===== src/rtl/data_register_pkg.sv =====
// -----------------------------------------------------------------------------
// data_register_pkg
// Project-wide constants shared by the Hack-style datapath blocks.
// No ports; import with `import data_register_pkg::*;`.
// -----------------------------------------------------------------------------
package data_register_pkg;

    // Native data word width of the Hack machine.
    localparam int unsigned HACK_WORD_WIDTH = 16;

endpackage : data_register_pkg


===== src/rtl/data_bit.sv =====
// -----------------------------------------------------------------------------
// data_bit
// Single-bit storage cell: a flop with a synchronous active-low reset to a
// per-cell reset value, plus a hold/load select in front of the D input.
//
// Ports:
//   clk    in   system clock, rising-edge active
//   rst_n  in   synchronous active-low reset (dominates load)
//   load   in   1 = capture `in` at the next rising edge, 0 = hold
//   in     in   data bit to store
//   out    out  stored bit, driven directly from the flop
// -----------------------------------------------------------------------------
module data_bit #(
    parameter logic RESET_BIT = 1'b0
) (
    input  logic clk,
    input  logic rst_n,
    input  logic load,
    input  logic in,
    output logic out
);

    always_ff @(posedge clk) begin
        if (!rst_n) begin
            out <= RESET_BIT;
        end else if (load) begin
            out <= in;
        end
    end

endmodule : data_bit


===== src/rtl/data_register.sv =====
// -----------------------------------------------------------------------------
// data_register
// Parameterised clocked register with load enable. Basic state element for
// the A/D registers, the PC and RAM cells. Output comes straight from flops;
// there is no combinational path from `in` to `out`.
//
// Parameters:
//   WIDTH        data width in bits (>= 1), defaults to the Hack word width
//   RESET_VALUE  value loaded on reset
//
// Ports:
//   clk    in   system clock, rising-edge active
//   rst_n  in   synchronous active-low reset (dominates load)
//   load   in   1 = capture `in` at the next rising edge, 0 = hold
//   in     in   [WIDTH-1:0] data to store
//   out    out  [WIDTH-1:0] current stored value
// -----------------------------------------------------------------------------
module data_register
    import data_register_pkg::*;
#(
    parameter int unsigned           WIDTH       = HACK_WORD_WIDTH,
    parameter logic [WIDTH-1:0]      RESET_VALUE = '0
) (
    input  logic             clk,
    input  logic             rst_n,
    input  logic             load,
    input  logic [WIDTH-1:0] in,
    output logic [WIDTH-1:0] out
);

    // One cell per bit; each cell takes its own slice of the reset value so
    // arbitrary reset patterns need no extra logic.
    for (genvar i = 0; i < WIDTH; i++) begin : g_bit
        data_bit #(
            .RESET_BIT (RESET_VALUE[i])
        ) u_bit (
            .clk   (clk),
            .rst_n (rst_n),
            .load  (load),
            .in    (in[i]),
            .out   (out[i])
        );
    end

endmodule : data_register


===== config.mk =====
export PLATFORM = asap7
export DESIGN_NAME = data_register
export DESIGN_NICKNAME = d
export VERILOG_FILES = /design/src/rtl/data_register_pkg.sv /design/src/rtl/data_bit.sv /design/src/rtl/data_register.sv
export SDC_FILE = /design/constraint.sdc
export NUM_CORES = 1
export LEC_CHECK = 0
export BUFFER_PORTS_ARGS = -buffer_cell BUFx2_ASAP7_75t_R
export CAP_MARGIN = 15
export CORE_MARGIN = 0.75
export CORE_UTILIZATION = 49
export CORNER = TC
export DETAILED_ROUTE_END_ITERATION = 7
export GPL_TIMING_DRIVEN = 0
export PLACE_DENSITY_LB_ADDON = 0.1
export SLEW_MARGIN = 20
export SYNTH_ARGS = -nofsm -noshare
export SYNTH_HDL_FRONTEND = slang
export SYNTH_SLANG_ARGS = --single-unit

===== constraint.sdc =====
# times in ps, capacitances in fF
create_clock -name clk -period 110 [get_ports clk]
set_input_delay 11 -clock clk [delete_from_list [all_inputs] [get_ports clk]]
set_output_delay 11 -clock clk [all_outputs]
set_load 2 [all_outputs]

* Word-level counts from Yosys, hierarchy flattened
Index checks and enable logic that the tools add are counted.
Storage, ports and cells: bits in registers 16, bits of input ports 19, output and inout bits 16

* Logic depth before layout (Yosys ltp)
Gate-level depths: netlist of run 1.
word-level depth 0, depth in mapped cells 3, mapped depth without buffers 2

* By module
From an unflattened synthesis of run 1, not the netlist that was laid out.
Unflattened totals: cells, all modules 80, area total of the unflattened synthesis 10.731 um^2
Modules (own cells, without submodules):
- data_bit | instances 16, cells an instance 5, area an instance 0.671 um^2

* Least setup slack after synthesis of run 1
Ideal clock, no wire load.
kind register to register, start reg, netlist name g_bit[0].u_bit.out, end reg g_bit[0].u_bit.out, setup time 17.9 ps, data arrival time 84.2 ps, slack 7.8 ps, cell stages (with the launch flop) 3, path buffers 0, clock period less this slack 102.2 ps, cell sequence DFFHQNx1 NOR2x1 OA21x2
RTL lines:
- to (signal assigned) | line data_bit.sv:27 | out <= in;
- to (decl) | line data_bit.sv:20 | output logic out

* Worst setup path in the final report of run 1
start reg g_bit[1].u_bit.out, end out out[1]
RTL lines:
- from (decl) | line data_bit.sv:20
- from (signal assigned) | line data_bit.sv:27
- to (decl) | line data_register.sv:28 | output logic [WIDTH-1:0] out
No word-level cell between the ends.

==> results of run 1 <==
## logic make-up after synthesis
kind of cell / after synthesis
AO/OA/AOI/OAI: 16
AND/OR/NAND/NOR: 32
flip-flops: 16
buffers and inverters: 36
## repair_timing
action                                  CTS  global route
setup buffers                            15             6
pin swaps                                 0             7
gates cloned                              0             0
gates resized for setup                  18             0
endpoints found under the setup margin   16            32
hold buffers                              1             0
endpoints found under the hold margin     6             0
## stage by stage
stage               total power [mW]  std cells  TNS (ps)  area, um^2
floorplan                     0.2494        100         0       11.82
detailed placement            0.2759        168    -205.7       15.29
global placement              0.2752        168    -180.5       15.29
finish                        0.3560        171    -637.9       16.08
CTS                           0.3581        171    -651.1       16.08
global route                  0.3695        171    -805.5       16.08
## report_power, final
group | switching, mW | internal, mW
combinational | 0.0341 | 0.0568
sequential | 0.00512 | 0.181
clock | 0.0506 | 0.0284
total | 0.0898 | 0.266
## worst max path at each step
stage / startpoint / end / slack (ps) / cells after the start
4_1_cts: g_bit[1].u_bit.out / out[1] / -39 / 2
2_1_floorplan: g_bit[0].u_bit.out / g_bit[0].u_bit.out / 8 / 2
5_1_grt: g_bit[1].u_bit.out / out[1] / -46 / 2
6_report: g_bit[1].u_bit.out / out[1] / -37 / 2
3_3_place_gp: load / g_bit[11].u_bit.out / -10 / 4
3_5_place_dp: load / g_bit[1].u_bit.out / -12 / 4
## cells in the mapped netlist, drive strengths merged
master,count
DFFHQN,16
NOR2,16
BUF,20
OA21,16
INV,16
AND2,16
## critical path, cell delays in order (launching register included)
cell and delay [ps]:
DFFHQNx1 60, INVx1 14, BUFx3 20
## cell type report
class,count,area [um^2],area share [%]
clock buffer,3,0.2187,1.360
buffer,4,0.6269,3.898
inverter,16,0.6998,4.352
timing repair buffer,50,4.214,26.20
sequential,16,4.666,29.01
tap,34,0.9914,6.165
multi-input combinational,48,4.666,29.01
## placed cells by master, fill, tap and decap left out, drive strengths merged
cell	n
NOR2	16
BUF	57
OA21	16
DFFHQN	16
INV	16
AND2	16
## layer usage
| metal | part of all wire (%) | up-vias | wire (um) |
|---|---|---|---|
| M1 | - | 354 | - |
| M2 | 40 | 374 | 73 |
| M3 | 44 | 40 | 80 |
| M4 | 6.6 | 23 | 12 |
| M5 | 9.3 | 0 | 17 |
| M6 | 0 | 0 | 0 |
| M7 | 0 | - | 0 |
==> flow_metrics.py, run 1 <==
metrics = {
    "status": {
        "outcome": "complete, but fails checks",
        "violations_in_the_final_reports": "negative setup slack",
    },
    "global_routing": {
        "grt_start_max_net_pins": 11,
        "grt_pass1_vias": 881,
        "grt_pass1_wl_um": 333,
        "global_route.usage.m4_pct": 2.138,
        "total_track_usage_pct": 6.370,
        "globalRoutem2Util_pct": 12.48,
        "grt.overflow.total": 0,
        "grt_util_m3_pct": 12.28,
        "gr-max-usage-layer": "M2",
    },
    "finish": {
        "registers.top_by_ff_count": "g_bit.u_bit.out",
        "area_growth_syn_to_layout_pct": 36.01,
        "top_regs": "g_bit.u_bit.out x16",
        "largest_register_ffs": 16,
        "final_core_util_pct": 72.09,
        "final_layout_size_suffix_gt1_share_pct": 64.96,
        "insertedDiodeCount": 0,
        "fillCellCount": 148,
        "final_nets": 158,
    },
    "clocking": {
        "worst_setup_hold_path_clk_slew_ps": 26,
        "cts_tree": "done",
        "tritoncts.num_buffers": 3,
        "clock_latency_ps": 43,
        "number_of_clock_sinks": 16,
        "max-clock-path-buffers": 2,
        "clock_tree.htree_level_count": 1,
        "cts-root-buf": "BUFx2",
    },
    "floorplanning": {
        "die_h_um": 6.412,
        "die_width_um": 6.412,
        "floorplan.core_area_um2": 22.31,
        "io-pin-count": 35,
        "floorplan.die_area_um2": 41.11,
        "start_util_pct": 53.01,
        "rows": 17,
    },
    "critical_path": {
        "regToRegSetupSlack_ps": -9,
        "ff2ff_path_depth": 3,
        "cp_max_fo": 2,
        "cp_data_arrival_time_ps": 136,
        "worst-endpoint-required_ps": 99,
        "worst_setup_path_start_kind": "register",
        "timing_worst_setup_path_type": "reg2out",
        "endpoint_kind": "output port",
        "rr_startpoint": "g_bit[0].u_bit.out",
        "worst_r2r_endpoint": "g_bit[0].u_bit.out",
    },
    "synth": {
        "synth_top_cell_area_share_pct": 39.46,
        "synth_area_per_cell_um2": 0.1182,
        "synth_area_um2": 11.82,
        "syn-instance-count": 100,
        "synthXorXnorAreaFrac_pct": 0,
        "fraction_of_the_mapped_netlist_area_in_simple_logic_gates_pct": 25.65,
        "main_combinational_cell_family_by_area_after_synthesis": "simple AND/OR/NAND/NOR gates",
        "synth_adder_area_share_pct": 0,
        "syn_nets": 119,
        "yosys_warnings": 1,
        "synth.yosys.seq_area_share_pct": 39.46,
        "synth-compound-area-share_pct": 13.81,
        "flops_latches_synth": 16,
        "post-synth-top-area-cell": "DFFHQNx1",
        "yosysUniqueCellTypes": 9,
        "synth_area_leaders": "DFFHQNx1, OA21x2, NOR2x1",
    },
    "hold_path": {
        "worstHoldStart": "in[9]",
        "cell_count_of_the_worst_hold_path": 3,
        "kind_of_path_behind_the_tightest_hold_check": "in2reg",
        "destination_of_the_worst_hold_path": "g_bit[9].u_bit.out",
    },
    "sta": {
        "fin_worst_skew_ps": 0,
        "final.hold.worst_slack_ps": 4.769,
        "rsz0062_at_grt": "yes",
        "maxSlewHeadroom_pct": 88.51,
        "final_period_minus_worst_setup_slack_ps": 147.4,
        "postLayoutSetupSlackWorst_ps": -37.37,
        "worstMarginPinSlew_ps": 36.75,
        "final-hold-violation-count": 0,
        "timing.final.max_slew_violations": 0,
        "setup-violations-final": 31,
        "period_utilization_pct": 134.0,
        "fmax_mhz": 6786,
    },
    "routing": {
        "route.detailed.wl_per_inst_um": 1.070,
        "detail-route-antenna-nets": 0,
        "detail_route.first_pass.iterations": 2,
        "detail_route.iter0.violations": 10,
        "route.vias.total": 791,
        "postRouteWirelength_um": 183,
        "vias_per_cell": 4.626,
        "detail_route.drc_violations": 0,
    },
    "power": {
        "leakage_nw": 16.34,
        "vdd.ir_drop.worst_uv": 9543,
        "powerDensity_nw_per_um2": 22140,
    },
    "run": {
        "drv_cap": 0,
    },
    "placed_design": {
        "global_placer_s_final_weighted_congestion": 0.5116,
        "dp_worst_setup_slack_ps": -12.36,
        "detailedPlacementHpwl_um": 138.1,
        "numPortBuffers": 34,
    },
}
Power figures use the tool's default switching activity.
==> inputs of run 2 (changes only) <==
clock period = 154 ps   (was 110 ps; I/O delays follow)
==> run 2 against run 1 <==
Compared with the run above:
- the flow now finishes without violations
- sequential share of layout area fell by 0.31 points
- critical path type unchanged
- core utilization rose by 0.78 points
- non-clock buffer count rose by 2
==> flow_metrics.py, run 2 (same netlist as run 1, synthesis figures left out) <==
metrics = {
    "status": {
        "outcome": "finished, final reports clean",
    },
    "placed_design": {
        "detailedPlacementHpwl_um": 138.1,
        "numPortBuffers": 34,
        "global_placer_s_final_weighted_congestion": 0.5116,
    },
    "finish": {
        "final_layout_size_suffix_gt1_share_pct": 65.47,
        "insertedDiodeCount": 0,
        "multi_input_comb_area_um2": 4.666,
        "final_cell_mix": "BUFx3, BUFx2",
        "area_growth_syn_to_layout_pct": 37.49,
        "final_core_util_pct": 72.88,
        "layout_commonest_cell": "BUFx3",
        "top_regs": "g_bit.u_bit.out x16",
        "ff_latch_area_um2": 4.666,
        "final_nets": 160,
        "largest_register_ffs": 16,
        "fillCellCount": 151,
        "registers.top_by_ff_count": "g_bit.u_bit.out",
    },
    "power": {
        "power.total_mw": 0.2557,
        "vdd.ir_drop.worst_uv": 6804,
        "seqPwrFrac_pct": 52.0,
        "cell_internal_pwr_mw": 0.1911,
        "leakage_nw": 16.64,
        "power_frac_clock_pct": 22.2,
        "powerDensity_nw_per_um2": 15730,
        "switching_power_mw": 0.06459,
        "p_sw_share_pct": 25.26,
        "p_comb_share_pct": 25.9,
    },
    "clocking": {
        "number_of_clock_sinks": 16,
        "worst_setup_hold_path_clk_slew_ps": 27,
        "tritoncts.num_buffers": 3,
        "max-clock-path-buffers": 2,
        "cts-root-buf": "BUFx2",
        "cts_tree": "done",
        "clock_latency_ps": 42,
        "clock_tree.htree_level_count": 1,
    },
    "critical_path": {
        "ff2ff_path_depth": 4,
        "regToRegSetupSlack_ps": 19,
        "cp_max_fo": 2,
        "worstSetupStartpoint": "g_bit[1].u_bit.out",
        "rr_startpoint": "g_bit[15].u_bit.out",
        "cp_data_arrival_time_ps": 137,
        "worst_setup_path_start_kind": "register",
        "worst_r2r_endpoint": "g_bit[15].u_bit.out",
        "timing_worst_setup_path_type": "reg2out",
        "endpoint_kind": "output port",
        "setup.worst_path.end": "out[1]",
        "worst-endpoint-required_ps": 139,
    },
    "floorplanning": {
        "floorplan.core_area_um2": 22.31,
        "die_width_um": 6.412,
        "floorplan.die_area_um2": 41.11,
        "io-pin-count": 35,
        "start_util_pct": 53.01,
        "die_h_um": 6.412,
        "rows": 17,
    },
    "routing": {
        "detail_route.first_pass.iterations": 2,
        "detail-route-antenna-nets": 0,
        "postRouteWirelength_um": 186,
        "vias_per_cell": 4.694,
        "detail_route.drc_violations": 0,
        "route.detailed.wl_per_inst_um": 1.075,
        "route.vias.total": 812,
        "detail_route.iter0.violations": 7,
    },
    "sta": {
        "worstMarginPinSlew_ps": 36.15,
        "timing.final.max_slew_violations": 0,
        "rsz0062_at_grt": "yes",
        "fin_tns_setup_ps": 0,
        "maxSlewHeadroom_pct": 88.70,
        "fmax_mhz": 6574,
        "final-hold-violation-count": 0,
        "final_period_minus_worst_setup_slack_ps": 152.1,
        "period_utilization_pct": 98.78,
        "setup-violations-final": 0,
        "fin_worst_skew_ps": 0,
    },
    "hold_path": {
        "kind_of_path_behind_the_tightest_hold_check": "in2reg",
    },
    "global_routing": {
        "total_track_usage_pct": 6.336,
        "grt_start_max_net_pins": 11,
        "grt_pass1_vias": 875,
        "grt_pass1_wl_um": 330,
        "grt.overflow.total": 0,
    },
    "run": {
        "drv_cap": 0,
    },
}
[run 2: worst max-delay path: stages, from the launching register on]
cell and delay (ps):
DFFHQNx1 60, INVx1 14, BUFx3 20
[run 2: worst min-delay path by stage]
stage / depth (start not counted) / startpoint / slack (ps) / to
3_5_place_dp: 2 / rst_n / 47 / g_bit[7].u_bit.out
6_report: 3 / in[9] / 9 / g_bit[9].u_bit.out
4_1_cts: 3 / in[3] / 9 / g_bit[3].u_bit.out
2_1_floorplan: 1 / rst_n / 18 / g_bit[13].u_bit.out
3_3_place_gp: 2 / rst_n / 47 / g_bit[5].u_bit.out
5_1_grt: 3 / in[8] / 6 / g_bit[8].u_bit.out
[run 2: layout make-up]
cell class                      instances  share of cell area [%]
Buffer                                  4                   3.857
Clock buffer                            3                   1.345
Inverter                               16                   4.305
Multi-Input combinational cell         48                   28.70
Sequential cell                        16                   28.70
Tap cell                               34                   6.099
Timing Repair Buffer                   52                   27.00
[run 2: timing repair]
item | 4_1_cts | 5_1_grt
setup buffers | 15 | 2
endpoints found under the setup margin | 16 | 5
hold buffers | 1 | 0
resized for setup | 18 | 0
endpoints found under the hold margin | 6 | 0
[run 2: metrics by stage]
stage / worst slack [ps] / hold WS (ps) / area, um^2 / cells
2_1_floorplan: 51.83 / 18.49 / 11.82 / 100
3_3_place_gp: 29.18 / 47.23 / 15.29 / 168
3_5_place_dp: 27.24 / 47.16 / 15.29 / 168
4_1_cts: 0.3230 / 8.656 / 16.08 / 171
5_1_grt: -6.609 / 5.637 / 16.26 / 173
6_report: 1.874 / 8.928 / 16.26 / 173
[run 2: power groups by stage]
| stage | sequential [mW] | combinational (mW) | clock, mW |
|---|---|---|---|
| floorplan | 0.139 | 0.0396 | 0 |
| global placement | 0.139 | 0.0576 | 0 |
| detailed placement | 0.139 | 0.0580 | 0 |
| CTS | 0.133 | 0.0655 | 0.0573 |
| global route | 0.133 | 0.0698 | 0.0622 |
| finish | 0.133 | 0.0661 | 0.0566 |
[run 2: metal layers]
metal  vias to the layer above  track usage (%)  share of wire (%)  wire length, um
M1                         358                -                  -                -
M2                         389            12.40                 38               71
M3                          42            12.20                 45               83
M4                          23            2.138                7.0               13
M5                           0            4.531                9.1               17
M6                           0                0                  0                0
M7                           -                0                  0                0
==> inputs of run 3 (changes only) <==
MAX_ROUTING_LAYER = M5   (was unset)
==> run 3 against run 2 <==
Compared with the run above:
- clock power up 0.7%
- fmax down 0.11%
- sequential share of layout area unchanged
- register-to-register slack about the same
- sequential power about the same
- critical path depth unchanged
- clock skew unchanged
- first-iteration DRC count unchanged
- routed wire length unchanged
- die area unchanged
- setup slack worse by 0.16 ps
- core utilization unchanged
==> flow_metrics.py, run 3 (same netlist as run 1, synthesis figures left out) <==
metrics = {
    "status": {
        "outcome": "finished, final reports clean",
    },
    "finish": {
        "registers.top_by_ff_count": "g_bit.u_bit.out",
        "final_layout_size_suffix_gt1_share_pct": 65.47,
        "area_growth_syn_to_layout_pct": 37.49,
        "final_nets": 160,
        "finalInstanceArea_um2": 16.26,
        "fin_cells": 173,
        "final_cell_mix": "BUFx3, BUFx2",
        "top_regs": "g_bit.u_bit.out x16",
        "layout_commonest_cell": "BUFx3",
        "largest_register_ffs": 16,
        "fillCellCount": 151,
        "insertedDiodeCount": 0,
    },
    "global_routing": {
        "grt_start_max_net_pins": 11,
        "grt_pass1_wl_um": 332,
        "grt_pass1_vias": 869,
        "total_track_usage_pct": 8.258,
        "grt.overflow.total": 0,
    },
    "critical_path": {
        "cp_data_arrival_time_ps": 137,
        "endpoint_kind": "output port",
        "cp_max_fo": 2,
        "worst-endpoint-required_ps": 139,
        "timing_worst_setup_path_type": "reg2out",
        "worst_setup_path_start_kind": "register",
    },
    "floorplanning": {
        "floorplan.die_area_um2": 41.11,
        "die_h_um": 6.412,
        "die_width_um": 6.412,
        "rows": 17,
        "floorplan.core_area_um2": 22.31,
        "io-pin-count": 35,
        "start_util_pct": 53.01,
    },
    "routing": {
        "detail_route.drc_violations": 0,
        "wl_m3_um": 85,
        "routedLengthm2_um": 73,
        "vias_per_cell": 4.711,
        "route.detailed.wl_per_inst_um": 1.075,
        "detail_route.first_pass.iterations": 2,
        "route.vias.total": 815,
        "detail_route.iter0.violations": 7,
        "highest_layer": "M5",
        "postRouteWirelength_um": 186,
        "detail-route-antenna-nets": 0,
        "wl_m4_um": 11,
    },
    "placed_design": {
        "dp_worst_setup_slack_ps": 27.21,
        "numPortBuffers": 34,
        "detailed_place.area_um2": 15.29,
        "detailedPlacementHpwl_um": 138.1,
        "global_placer_s_final_weighted_congestion": 0.4872,
        "dpl.cell_count": 168,
    },
    "sta": {
        "fin_tns_setup_ps": 0,
        "period_utilization_pct": 98.89,
        "fin_worst_skew_ps": 0,
        "rsz0062_at_grt": "yes",
        "fmax_mhz": 6566,
        "maxSlewHeadroom_pct": 88.55,
        "worstMarginPinSlew_ps": 36.63,
        "postLayoutSetupSlackWorst_ps": 1.710,
        "final_period_minus_worst_setup_slack_ps": 152.3,
        "setup-violations-final": 0,
        "final-hold-violation-count": 0,
        "timing.final.max_slew_violations": 0,
    },
    "power": {
        "powerDensity_nw_per_um2": 15750,
        "leakage_nw": 16.64,
        "vdd.ir_drop.worst_uv": 6825,
    },
    "clocking": {
        "worst_setup_hold_path_clk_slew_ps": 27,
        "cts-root-buf": "BUFx2",
        "cts_tree": "done",
        "number_of_clock_sinks": 16,
        "tritoncts.num_buffers": 3,
        "clock_latency_ps": 43,
        "max-clock-path-buffers": 2,
        "clock_tree.htree_level_count": 1,
    },
    "hold_path": {
        "kind_of_path_behind_the_tightest_hold_check": "in2reg",
    },
    "run": {
        "drv_cap": 0,
    },
}
==> run 3: repair_timing <==
| action | CTS | global route |
|---|---|---|
| gates resized for setup | 18 | 0 |
| hold buffers | 1 | 0 |
| endpoints found under the hold margin | 6 | 0 |
| setup buffers | 15 | 2 |
| endpoints found under the setup margin | 16 | 5 |
==> run 3: through the flow <==
stage	total power [mW]	utilization, %	hold WS [ps]
6_report	0.2561	72.88	8.759
5_1_grt	0.2653	72.88	5.627
4_1_cts	0.2558	72.09	8.647
3_5_place_dp	0.1971	68.56	47.17
3_3_place_gp	0.1966	68.56	47.24
2_1_floorplan	0.1782	-	18.49
==> run 3: report_power, final <==
group / internal, mW / total, mW / leakage, nW / switching (mW)
clock: 0.0203 / 0.0570 / 0.205 / 0.0367
combinational: 0.0415 / 0.0661 / 12.8 / 0.0246
sequential: 0.129 / 0.133 / 3.60 / 0.00371
==> run 3: final timing paths <==
path,endpoint,slack [ps],startpoint,cells after the start
max,out[1],2,g_bit[1].u_bit.out,2
min,g_bit[9].u_bit.out,9,in[9],3
max reg2reg,g_bit[15].u_bit.out,19,g_bit[15].u_bit.out,4
min reg2reg,g_bit[1].u_bit.out,73,g_bit[1].u_bit.out,2
==> run 3: worst max-delay path, cell delays in order (launching register included) <==
cell	delay, ps
DFFHQNx1	60
INVx1	14
BUFx3	20
==> run 3: area by class of cell <==
class                   count  area, um^2  share of cell area (%)
repair buffers             52       4.389                   27.00
multi-input cells          48       4.666                   28.70
plain buffers               4      0.6269                   3.857
well taps                  34      0.9914                   6.099
inverters                  16      0.6998                   4.305
flip-flops and latches     16       4.666                   28.70
clock buffers               3      0.2187                   1.345
==> run 3: metal layers <==
layer	global-route usage, %	up-vias
M2	12.76	392
M6	-	0
M3	12.35	42
M7	-	-
M5	4.320	0
M4	1.731	23
M1	-	358
